**config.mk**
```make
export PLATFORM = asap7
export DESIGN_NAME = fphub_operand_pairer
export DESIGN_NICKNAME = d
export VERILOG_FILES = /design/src/rtl/fphub_operand_pairer.sv
export SDC_FILE = /design/constraint.sdc
export NUM_CORES = 1
export LEC_CHECK = 0
export BUFFER_PORTS_ARGS = -buffer_cell BUFx2_ASAP7_75t_R
export CORE_MARGIN = 1
export CORE_UTILIZATION = 40
export CORNER = BC
export CTS_CLUSTER_SIZE = 14
export DETAILED_ROUTE_END_ITERATION = 8
export HOLD_SLACK_MARGIN = 8.0
export MAX_ROUTING_LAYER = M5
export SLEW_MARGIN = 20
export SYNTH_ARGS = -nofsm -noshare
export SYNTH_HDL_FRONTEND = slang
export SYNTH_SLANG_ARGS = --single-unit
```
**constraint.sdc**
```tcl
# times in ps, capacitances in fF
create_clock -name clk -period 1200 [get_ports clk]
set_clock_uncertainty 5 [all_clocks]
set_input_delay 300 -clock clk [delete_from_list [all_inputs] [get_ports clk]]
set_output_delay 300 -clock clk [all_outputs]
set_load 0.5 [all_outputs]
```
**src/rtl/fphub_operand_pairer.sv**
```systemverilog
// Groups a stream of FPHUB words into (X, Y) operand pairs and buffers them for the adder core.
// Define FPHUB_PAIR_SWAP_EN to store each pair with the larger magnitude first.
module fphub_operand_pairer #(
  parameter int M     = 23,
  parameter int E     = 8,
  parameter int DEPTH = 2
) (
  input  logic                 clk,
  input  logic                 rst,
  input  logic                 in_valid,
  output logic                 in_ready,
  input  logic [E+M:0]         in_data,
  input  logic                 in_sub,
  input  logic                 in_last,
  output logic                 out_valid,
  input  logic                 out_ready,
  output logic [E+M:0]         out_X,
  output logic [E+M:0]         out_Y,
  output logic                 out_odd,
  output logic                 out_swapped,
  output logic [$clog2(DEPTH):0] count
);

  localparam int W  = E + M + 1;
  localparam int AW = $clog2(DEPTH);
  localparam int CW = AW + 1;

  typedef enum logic {
    S_X,
    S_Y
  } state_t;

  state_t          state_reg, state_next;
  logic [W-1:0]    x_hold_reg, x_hold_next;
  logic [AW-1:0]   wr_ptr_reg, rd_ptr_reg;
  logic [CW-1:0]   count_reg;

  logic [W-1:0]    fifo_x_reg   [DEPTH];
  logic [W-1:0]    fifo_y_reg   [DEPTH];
  logic            fifo_odd_reg [DEPTH];
  logic            fifo_sw_reg  [DEPTH];

  logic            in_xfer, out_xfer;
  logic            push;
  logic [W-1:0]    push_x, push_y;
  logic            push_odd;
  logic            do_swap;
  logic [W-1:0]    store_x, store_y;

  // Readiness depends only on registered occupancy, so a pop frees space one cycle later.
  assign in_ready  = (count_reg != CW'(DEPTH));
  assign out_valid = (count_reg != '0);
  assign in_xfer   = in_valid && in_ready;
  assign out_xfer  = out_valid && out_ready;

  always_comb begin
    state_next  = state_reg;
    x_hold_next = x_hold_reg;
    push        = 1'b0;
    push_x      = in_data;
    push_y      = '0;
    push_odd    = 1'b0;
    case (state_reg)
      S_X: begin
        if (in_xfer) begin
          if (in_last) begin
            // Zero pad is the HUB zero, which the adder resolves to Z = X.
            push     = 1'b1;
            push_odd = 1'b1;
          end else begin
            x_hold_next = in_data;
            state_next  = S_Y;
          end
        end
      end
      S_Y: begin
        if (in_xfer) begin
          push       = 1'b1;
          push_x     = x_hold_reg;
          push_y     = {in_data[W-1] ^ in_sub, in_data[W-2:0]};
          state_next = S_X;
        end
      end
      default: state_next = S_X;
    endcase
  end

`ifdef FPHUB_PAIR_SWAP_EN
  // Magnitude-only compare; each sign stays with its own operand.
  assign do_swap = !push_odd && (push_y[W-2:0] > push_x[W-2:0]);
`else
  assign do_swap = 1'b0;
`endif

  assign store_x = do_swap ? push_y : push_x;
  assign store_y = do_swap ? push_x : push_y;

  always_ff @(posedge clk or posedge rst) begin
    if (rst) begin
      state_reg  <= S_X;
      x_hold_reg <= '0;
    end else begin
      state_reg  <= state_next;
      x_hold_reg <= x_hold_next;
    end
  end

  always_ff @(posedge clk or posedge rst) begin
    if (rst) begin
      wr_ptr_reg <= '0;
      rd_ptr_reg <= '0;
      count_reg  <= '0;
    end else begin
      if (push) begin
        wr_ptr_reg <= wr_ptr_reg + AW'(1);
      end
      if (out_xfer) begin
        rd_ptr_reg <= rd_ptr_reg + AW'(1);
      end
      case ({push, out_xfer})
        2'b10:   count_reg <= count_reg + CW'(1);
        2'b01:   count_reg <= count_reg - CW'(1);
        default: count_reg <= count_reg;
      endcase
    end
  end

  genvar gi;
  generate
    for (gi = 0; gi < DEPTH; gi++) begin : g_entry
      always_ff @(posedge clk or posedge rst) begin
        if (rst) begin
          fifo_x_reg[gi]   <= '0;
          fifo_y_reg[gi]   <= '0;
          fifo_odd_reg[gi] <= 1'b0;
          fifo_sw_reg[gi]  <= 1'b0;
        end else if (push && (wr_ptr_reg == AW'(gi))) begin
          fifo_x_reg[gi]   <= store_x;
          fifo_y_reg[gi]   <= store_y;
          fifo_odd_reg[gi] <= push_odd;
          fifo_sw_reg[gi]  <= do_swap;
        end
      end
    end
  endgenerate

  assign out_X       = fifo_x_reg[rd_ptr_reg];
  assign out_Y       = fifo_y_reg[rd_ptr_reg];
  assign out_odd     = fifo_odd_reg[rd_ptr_reg];
  assign out_swapped = fifo_sw_reg[rd_ptr_reg];
  assign count       = count_reg;

endmodule

```
# After elaboration in Yosys (flattened, before gate mapping)
# Cells that the tools add are included.
[totals] regBits=167 in_bits=38 output_inout_bits=70 word_cells=56
[op_classes] add_sub_neg=4 order_cmp=1 n_eq_ne=3 n_mux=25 bitwise_logic=5 reduce_logical=7
[ops] operator="32-bit 2-to-1 mux" n=10
[ops] operator="1-bit 2-to-1 mux" n=12
[ops] operator="1-bit logical AND" n=4
[ops] operator="1-bit case mux with 2 select lines" n=2
[ops] operator="2-bit case mux with 2 select lines" n=1
[ops] operator="2-bit nonzero test" n=2
[ops] operator="1-bit NOT" n=3
[ops] operator="3-bit AND reduction" n=1
[ops] operator="1-bit adder (second input constant)" n=2
[ops] operator="2-bit by 1-bit adder with 2-bit output (second input constant)" n=1
[ops] operator="2-bit by 1-bit == test with 1-bit output (second input constant)" n=1
[ops] operator="2-bit == test (second input constant)" n=1
[ops] operator="2-bit greater-or-equal comparator (second input constant)" n=1
[ops] operator="2-bit != test (second input constant)" n=1
[ops] operator="1-bit NOT with 2-bit output" n=1
[ops] operator="2-bit by 1-bit subtractor with 2-bit output (second input constant)" n=1
[ops] operator="1-bit XOR" n=1

# Longest topological paths before layout
# Gate-level depths: netlist (run 1).
[depth] depth_word=6 ltp_mapped=7 depth_no_buf=4

# Least setup slack after synthesis (run 1)
# OpenSTA, ideal clock, no wires.
[synth_timing] kind="reg2out" from="register rd_ptr_reg" to="output out_Y[10]" arrival_ps=133.6 t_required_ps=895.0 slack_ps=761.4 stages_incl_launch_ff=6 n_path_buf=3 cell_sequence="DFFASRHQNx1 BUFx2 BUFx2 BUFx2 NAND2x1 OA21x2"
[synth_between] elab_chain_len=4
[synth_lines] element="start, declared" line="35" source="logic [AW-1:0] wr_ptr_reg, rd_ptr_reg;"
[synth_lines] element="start signal, assigned" line="118" source="rd_ptr_reg <= rd_ptr_reg + AW'(1);"
[synth_lines] element="1-bit NOT with 2-bit output (implied by the code)" line="148" source="assign out_Y = fifo_y_reg[rd_ptr_reg];"
[synth_lines] element="32-bit 2-to-1 mux (implied by the code) (3 in series)" line="148"
[synth_lines] element="end, declared" line="18" source="output logic [E+M:0] out_Y,"
# No other way between the ends. The select of a mux whose other input is x is not followed.

# Worst setup path in the final report (run 1)
[layout_timing] from="register rd_ptr_reg" to="output out_X[8]"
[layout_between] elab_chain_len=4
[layout_lines] element="1-bit NOT with 2-bit output (implied by the code)" line="147" source="assign out_X = fifo_x_reg[rd_ptr_reg];"
[layout_lines] element="32-bit 2-to-1 mux (implied by the code) (3 in series)" line="147"
[layout_lines] element="end, declared" line="17" source="output logic [E+M:0] out_X,"
# No other way between the ends. The select of a mux whose other input is x is not followed.

==> results.toml, run 1 <==
[outcome]
failed_checks = "slew limit"
status = "finished, violations left"

[cells_and_area]
layout.cells.non_filler = 1328
multi_input_comb_area_sq_um = 59.1
area_overhead_vs_synth_pct = 13.9
layout-drive-gt1-share_pct = 32.6
layout.nets = 1217
post_route_standard_cell_area_excluding_fillers_sq_um = 156
layout.filler_cells = 1699
num_antenna_cells = 0
seqCellArea_sq_um = 63.3

[logic_synthesis]
synth-seq-cells = 167
syn-instance-count = 962
netlist.top_cell.by_area = "DFFASRHQNx1_ASAP7_75t_R"
yosysSeqAreaShare_pct = 46.2
yosysMostFrequentCell = "DFFASRHQNx1_ASAP7_75t_R"
synthArstFlopShare_pct = 100
synth_top_area_share_pct = 46.2
dominantRegCellSynth = "DFFASRHQNx1_ASAP7_75t_R"
synth.top_cells.by_count = "DFFASRHQNx1_ASAP7_75t_R, INVx1_ASAP7_75t_R, AO21x1_ASAP7_75t_R, OA21x2_ASAP7_75t_R"
synth-warning-count = 1
post_synth_num_cell_types = 27
syn_area_sq_um = 137
most_area_consuming_cells_after_synthesis = "DFFASRHQNx1_ASAP7_75t_R, AO21x1_ASAP7_75t_R, OA31x2_ASAP7_75t_R, OA21x2_ASAP7_75t_R, INVx1_ASAP7_75t_R"
syn_area_per_cell_sq_um = 0.142

[pwr]
vdd_drop_max_mv = 2.27
power_switching_w = 0.000457
combinationalPowerShare_pct = 52.3
p_per_area_nw_per_um2 = 8310
part_of_the_total_power_dissipated_in_sequential_elements_pct = 32.8
cellLeakagePower_nw = 70.4
power_frac_clock_pct = 14.9
intPower_w = 0.000840
switching_share_pct = 35.2

[routing]
drt_iter0_markers = 181
antenna_left = 0
drc = 0
vias_per_cell = 6.94
drt_pre_antenna_iters = 4
route.vias.total = 9218
wl_mm = 2.94
post_drt_wl_per_cell_um = 2.21

[cts]
postCtsHoldBufs = 0
worst_skew_late_latency_ps = 65
cts.reportedPaths.clkPinSlew_ps = 15
cts_tree = "built"
clock-root-buffer = "BUFx4_ASAP7_75t_R"
postCtsResizedCells = 0
max-clock-path-buffers = 2
tritoncts.num_buffers = 17
clock_sinks = 167
cts_max_level = 4
postCtsSetupRepairBufs = 0

[sta]
layout_setup_ws_ps = 505
layout_worst_path_cycle_share_pct = 57.9
setup-tns-final_ps = 0
hold_slack_ps = 35.9
finalMaxSlewViolations = 48
timing_hold_violations_final = 0
maxClockFrequency_ghz = 1.44
layout_min_cycle_time_ps = 695
worst_slew_pin_slew_ps = 365
max_slew_margin_pct = -14.0
setup_viol = 0
rsz_0062_raised_after_global_routing = "no"

[worst_setup_path]
critPathSlowestCell = "DFFASRHQNx1_ASAP7_75t_R"
worst-r2r-cell-count = 5
crit_arrival_ps = 390
max_stage_delay_ps = 82
crit_buf_inv = 2
worst-path-max-fanout = 117
path_class = "flip-flop to primary output"
crit_chain = "BUFx6f -> NAND2x1 -> OA21x2 -> BUFx2"
cp_top_family = "flip-flops"
crit_path_start_kind = "flip-flop"
endpoint_kind = "primary output"
timing.critical_path.depth = 4
worst-endpoint-required_ps = 895

[die]
chipHeight_um = 20.5
design.die.area_sq_um = 420
row_count = 68
horizontal_extent_of_the_die_um = 20.5
floorplan.initialDensity_pct = 40.4
top_level_ports = 108
area_inside_the_core_boundary_sq_um = 339

[placed_design]
dp_cells = 1293
place_ws_ps = 567
hpwl_detailed_mm = 1.69
placement.io_buffers = 106
placed_area_sq_um = 150
finalWeightedCongestion = 0.563

[grt]
grt_first_pass_wirelength_mm = 4.62
largest_net_degree_at_the_start_of_global_routing = 118
globalRouteOverflowTotal = 0
first_global_vias = 8717
grt_use_total_pct = 11.3

[hold_path]
worst_hold_path_type = "flip-flop to flip-flop"
cell_count_of_the_worst_hold_path = 1

[job]
drv.max_cap_violation_count = 0
cell type report:
type / count / area share (%)
Clock buffer: 21 / 2.72
Clock inverter: 11 / 0.795
Inverter: 169 / 4.85
Multi-Input combinational cell: 542 / 37.9
Sequential cell: 167 / 40.6
Tap cell: 136 / 2.54
Tie cell: 168 / 4.71
Timing Repair Buffer: 114 / 5.93
layer usage:
metal / wire length [um] / track usage, %
M7: 0 / -
M6: 0 / -
M5: 68 / 1.78
M4: 222 / 2.49
M3: 1480 / 18.2
M2: 1170 / 19.8
through the flow:
stage	utilization, %	total power (W)
after detailed placement	44.1	0.00110
final	46.0	0.00130
after CTS	45.7	0.00129
after floorplan	-	0.000987
after global routing	46.0	0.00135
after global placement	44.1	0.00109
power groups by stage:
stage | Sequential (W) | Combinational, W | Clock, W
finish | 0.000425 | 0.000678 | 0.000193
floorplan | 0.000423 | 0.000564 | 0
detailed placement | 0.000431 | 0.000665 | 0
global placement | 0.000430 | 0.000662 | 0
global route | 0.000431 | 0.000714 | 0.000201
CTS | 0.000426 | 0.000669 | 0.000195
cells by family (layout without fill, tap and decap cells):
logic type | Yosys count | after routing | share of synthesized area [%]
AO/OA/AOI/OAI | 333 | 333 | 28.8
buffers and inverters | 251 | 315 | 10.6
AND/OR/NAND/NOR | 205 | 205 | 13.9
flip-flops | 167 | 167 | 46.2
XOR/XNOR | 4 | 4 | 0.468
other | 2 | 168 | 0.0639
cell usage in the layout (no fill, tap or decap), drive strengths merged, types with 2 or more instances in the layout:
master,synthesis,layout
INV,169,179
DFFASRHQN,167,167
TIEHI,1,167
AO21,163,163
BUF,82,135
OA21,98,98
NAND2,70,70
AND2,68,68
OA31,64,64
AND4,63,63
OR3,3,3
XOR2,2,2
AOI22,2,2
XNOR2,2,2
path summary, 6_finish.rpt:
| kind | slack, ps | from | endpoint |
|---|---|---|---|
| max | 505 | rd_ptr_reg | out_X[8] |
| min | 36 | fifo_odd_reg[0] | fifo_odd_reg[0] |
| max reg2reg | 794 | count[1] | fifo_x_reg[41] |
| min reg2reg | 36 | fifo_odd_reg[0] | fifo_odd_reg[0] |
| max in group asynchronous | 852 | rst | fifo_y_reg[23] |
| min in group asynchronous | 243 | rst | fifo_y_reg[10] |
Note: power is estimated with default switching activity, not from simulation.
==> run 2: changes to the inputs <==
clock period = 655 ps   (was 1200 ps; I/O delays follow)
==> run 2 against run 1 <==
Effect of this change: the run now ends clean; die area unchanged; sequential power grew 84%; sequential share of layout area is 0.068 points lower; count of clock-buffer cells in the layout is 1 higher; core utilization grew 0.077 points; non-clock buffer count is 6 higher; total power grew 81%; clock power increased by 84%; register-to-register slack got worse by 460 ps; critical path depth did not move; critical path type unchanged; largest cell class unchanged.
==> results.toml, run 2 (same netlist as run 1, synthesis figures left out) <==
[outcome]
status = "finished clean"

[worst_setup_path]
endpoint_kind = "primary output"
r2r_end = "fifo_x_reg[10]"
worst-path-max-fanout = 51
crit_arrival_ps = 301
r2r_setup_slack_ps = 338
worst-r2r-cell-count = 5
path_class = "flip-flop to primary output"
crit_path_start_kind = "flip-flop"
worst-endpoint-required_ps = 486
worst_r2r_startpoint = "count[0]"

[grt]
largest_net_degree_at_the_start_of_global_routing = 89
grt_use_total_pct = 11.3
grt_first_pass_wirelength_mm = 4.59
first_global_vias = 8586
globalRouteOverflowTotal = 0

[sta]
layout_setup_ws_ps = 185
max_slew_margin_pct = 39.5
maxClockFrequency_ghz = 2.13
layout_min_cycle_time_ps = 470
setup-tns-final_ps = 0
rsz_0062_raised_after_global_routing = "no"
timing_hold_violations_final = 0
setup_viol = 0
worst_slew_pin_slew_ps = 194
finalMaxSlewViolations = 0
layout_worst_path_cycle_share_pct = 71.7

[pwr]
power_switching_w = 0.000836
cellLeakagePower_nw = 70.4
switching_share_pct = 35.5
part_of_the_total_power_dissipated_in_sequential_elements_pct = 33.3
power_frac_clock_pct = 15.1
combinationalPowerShare_pct = 51.5
intPower_w = 0.00152
post-layout-total-power_w = 0.00235
vdd_drop_max_mv = 4.29
p_per_area_nw_per_um2 = 15100

[cts]
cts_max_level = 4
clock_sinks = 167
max-clock-path-buffers = 2
postCtsSetupRepairBufs = 0
clock-root-buffer = "BUFx4_ASAP7_75t_R"
worst_skew_late_latency_ps = 63
tritoncts.num_buffers = 17
cts.reportedPaths.clkPinSlew_ps = 13
postCtsHoldBufs = 0
postCtsResizedCells = 0
cts_tree = "built"

[cells_and_area]
final_cell_mix = "DFFASRHQNx1_ASAP7_75t_R, TIEHIx1_ASAP7_75t_R, INVx1_ASAP7_75t_R, AO21x1_ASAP7_75t_R, BUFx2_ASAP7_75t_R"
layout.filler_cells = 1783
layout.nets = 1223
post_route_standard_cell_area_excluding_fillers_sq_um = 156
area_overhead_vs_synth_pct = 14.1
layout-drive-gt1-share_pct = 33.0
num_antenna_cells = 0

[die]
design.die.area_sq_um = 420
area_inside_the_core_boundary_sq_um = 339
floorplan.initialDensity_pct = 40.4
horizontal_extent_of_the_die_um = 20.5
chipHeight_um = 20.5
top_level_ports = 108
row_count = 68

[placed_design]
finalWeightedCongestion = 0.578
placement.io_buffers = 106
placed_area_sq_um = 150
hpwl_detailed_mm = 1.79
place_ws_ps = 235

[routing]
route.vias.total = 9275
wl_m2_mm = 1.17
m3_wirelength_mm = 1.46
routed-wl-m4_um = 248
drt_pre_antenna_iters = 4
vias_per_cell = 6.95
drc = 0
drt_iter0_markers = 215
antenna_left = 0
post_drt_wl_per_cell_um = 2.22
wl_mm = 2.96

[hold_path]
timing.hold.worst_endpoint = "fifo_odd_reg[0]"
cell_count_of_the_worst_hold_path = 1
worst_hold_path_type = "flip-flop to flip-flop"
worstHoldStart = "fifo_odd_reg[0]"

[job]
drv.max_cap_violation_count = 0
## run 2: per-stage QoR
step / hold WS (ps) / util, % / cells
after floorplan: 34.2 / - / 1128
after global placement: 35.7 / 44.3 / 1300
after detailed placement: 36.9 / 44.3 / 1300
after CTS: 37.4 / 45.9 / 1332
after global routing: 38.8 / 46.1 / 1334
final: 37.0 / 46.1 / 1334
## run 2: worst max-delay path by stage
| stage | from | endpoint | slack, ps | depth (start not counted) |
|---|---|---|---|---|
| final | rd_ptr_reg | out_Y[14] | 185 | 4 |
| after global routing | rd_ptr_reg | out_Y[14] | 170 | 4 |
| after CTS | rd_ptr_reg | out_Y[20] | 195 | 4 |
| after detailed placement | in_valid | fifo_x_reg[11] | 235 | 7 |
| after global placement | in_valid | fifo_x_reg[9] | 234 | 7 |
| after floorplan | rst | count[0] | 172 | 1 |
## run 2: final cells by class
| type | instances | area [sq um] | area share (%) |
|---|---|---|---|
| Multi-Input combinational cell | 542 | 59.1 | 37.8 |
| Tie cell | 168 | 7.35 | 4.70 |
| Clock inverter | 10 | 0.962 | 0.616 |
| Tap cell | 136 | 3.97 | 2.54 |
| Clock buffer | 22 | 4.37 | 2.80 |
| Inverter | 169 | 7.57 | 4.84 |
| Sequential cell | 167 | 63.3 | 40.5 |
| Timing Repair Buffer | 120 | 9.65 | 6.18 |
## run 2: critical path: stages (launching register included)
cell,delay [ps]
DFFASRHQNx1_ASAP7_75t_R,100
BUFx6f_ASAP7_75t_R,42
NAND2x1_ASAP7_75t_R,26
OA21x2_ASAP7_75t_R,19
BUFx2_ASAP7_75t_R,13
## run 2: layer usage
layer	share of wire (%)	vias up	track usage, %
M7	0	-	-
M6	0	0	-
M5	2.6	0	1.99
M4	8.4	87	2.30
M3	49	489	17.6
M2	40	5242	20.6
M1	-	3457	-
## run 2: power by group through the flow
| stage | logic, W | clock network [W] | registers [W] |
|---|---|---|---|
| after global placement | 0.00121 | 0 | 0.000793 |
| after floorplan | 0.00103 | 0 | 0.000775 |
| final | 0.00121 | 0.000356 | 0.000784 |
| after global routing | 0.00128 | 0.000372 | 0.000795 |
| after CTS | 0.00122 | 0.000361 | 0.000786 |
| after detailed placement | 0.00121 | 0 | 0.000795 |
==> run 3: changes to the inputs <==
clock period = 470 ps   (was 655 ps; I/O delays follow)
==> run 3 against run 2 <==
Effect of this change: largest power group unchanged; count of clock-buffer cells in the layout is 3 higher; clock power is 46% higher; flip-flop and latch count is the same; final cell count grew 0.15%; critical path depth did not move; setup slack got worse by 95 ps; global-route usage shrank 0.13 points; sequential share of layout area barely moved.
==> results.toml, run 3 (same netlist as run 1, synthesis figures left out) <==
[sta]
timing_hold_violations_final = 0
layout_worst_path_cycle_share_pct = 80.8
max_slew_margin_pct = 46.4
layout_min_cycle_time_ps = 380
maxClockFrequency_ghz = 2.63
worst_slew_pin_slew_ps = 172
setup-tns-final_ps = 0
setup_viol = 0
rsz_0062_raised_after_global_routing = "no"
finalMaxSlewViolations = 0
hold_slack_ps = 35.9

[cts]
cts.reportedPaths.clkPinSlew_ps = 15
cts_tree = "built"
tritoncts.num_buffers = 17
postCtsHoldBufs = 0
clock-root-buffer = "BUFx4_ASAP7_75t_R"
cts_max_level = 4
worst_skew_late_latency_ps = 64
postCtsSetupRepairBufs = 0
postCtsResizedCells = 0
clock_sinks = 167
max-clock-path-buffers = 2

[worst_setup_path]
crit_buf_inv = 2
endpoint_kind = "primary output"
worst-path-max-fanout = 77
crit_chain = "BUFx6f -> NAND2x1 -> OA21x2 -> BUFx2"
worst-endpoint-required_ps = 348
crit_path_start_kind = "flip-flop"
crit_arrival_ps = 257
critPathSlowestCell = "DFFASRHQNx1_ASAP7_75t_R"
path_class = "flip-flop to primary output"
cp_top_family = "flip-flops"
max_stage_delay_ps = 50

[die]
floorplan.initialDensity_pct = 40.4
row_count = 68
design.die.area_sq_um = 420
area_inside_the_core_boundary_sq_um = 339
chipHeight_um = 20.5
top_level_ports = 108
horizontal_extent_of_the_die_um = 20.5

[pwr]
p_per_area_nw_per_um2 = 21100
vdd_drop_max_mv = 6.67
cellLeakagePower_nw = 70.7

[routing]
wl_mm = 2.94
route.vias.total = 9248
vias_per_cell = 6.92
drt_iter0_markers = 242
drc = 0
drt_pre_antenna_iters = 3
post_drt_wl_per_cell_um = 2.20
antenna_left = 0

[placed_design]
placed_area_sq_um = 151
placement.io_buffers = 106
hpwl_detailed_mm = 1.77
finalWeightedCongestion = 0.569

[grt]
grt_first_pass_wirelength_mm = 4.56
largest_net_degree_at_the_start_of_global_routing = 78
globalRouteOverflowTotal = 0
grt_use_total_pct = 11.2
first_global_vias = 8543

[cells_and_area]
num_antenna_cells = 0
layout.filler_cells = 1790
area_overhead_vs_synth_pct = 14.2
layout.nets = 1225
final_cell_mix = "DFFASRHQNx1_ASAP7_75t_R, TIEHIx1_ASAP7_75t_R, INVx1_ASAP7_75t_R, AO21x1_ASAP7_75t_R, BUFx2_ASAP7_75t_R"
post_route_standard_cell_area_excluding_fillers_sq_um = 156
layout-drive-gt1-share_pct = 33.1

[job]
drv.max_cap_violation_count = 0

[outcome]
status = "finished clean"

[hold_path]
worst_hold_path_type = "flip-flop to flip-flop"
[run 3: through the flow]
| step | power [W] | utilization, % | setup WS, ps | instances |
|---|---|---|---|---|
| finish | 0.00330 | 46.1 | 90.4 | 1336 |
| global route | 0.00343 | 46.1 | 86.1 | 1336 |
| CTS | 0.00333 | 46.1 | 109 | 1336 |
| detailed placement | 0.00280 | 44.5 | 157 | 1304 |
| global placement | 0.00280 | 44.5 | 160 | 1304 |
| floorplan | 0.00252 | - | 33.5 | 1128 |
[run 3: routing by layer]
metal / wire, um / track usage, %
M7: 0 / -
M6: 0 / -
M5: 72 / 1.96
M4: 206 / 2.10
M3: 1440 / 17.3
M2: 1230 / 20.6
[run 3: area by class of cell]
type                       count  area [sq um]  share of cell area [%]
inverter                     169          7.57                    4.84
tap                          136          3.97                    2.54
tie                          168          7.35                    4.70
timing repair buffer         122          9.48                    6.06
clock inverter                 7         0.627                   0.401
sequential                   167          63.3                    40.5
clock buffer                  25          5.06                    3.23
multi-input combinational    542          59.1                    37.8
[run 3: report_power, final]
part	leakage (nW)	total, W	switching [W]	internal (W)
sequential	19.6	0.00108	0.000137	0.000942
combinational	45.8	0.00171	0.000804	0.000901
clock	5.28	0.000519	0.000210	0.000309
total	70.7	0.00330	0.00115	0.00215
[run 3: final timing paths]
kind                                   end  slack [ps]  depth (start not counted)       startpoint
min reg2reg                fifo_odd_reg[0]          36                          1  fifo_odd_reg[0]
max                              out_Y[12]          90                          4       rd_ptr_reg
min in group asynchronous    fifo_y_reg[9]          65                          2              rst
max in group asynchronous   fifo_y_reg[29]         284                          3              rst
min                        fifo_odd_reg[0]          36                          1  fifo_odd_reg[0]
max reg2reg                 fifo_x_reg[42]         199                          4        state_reg
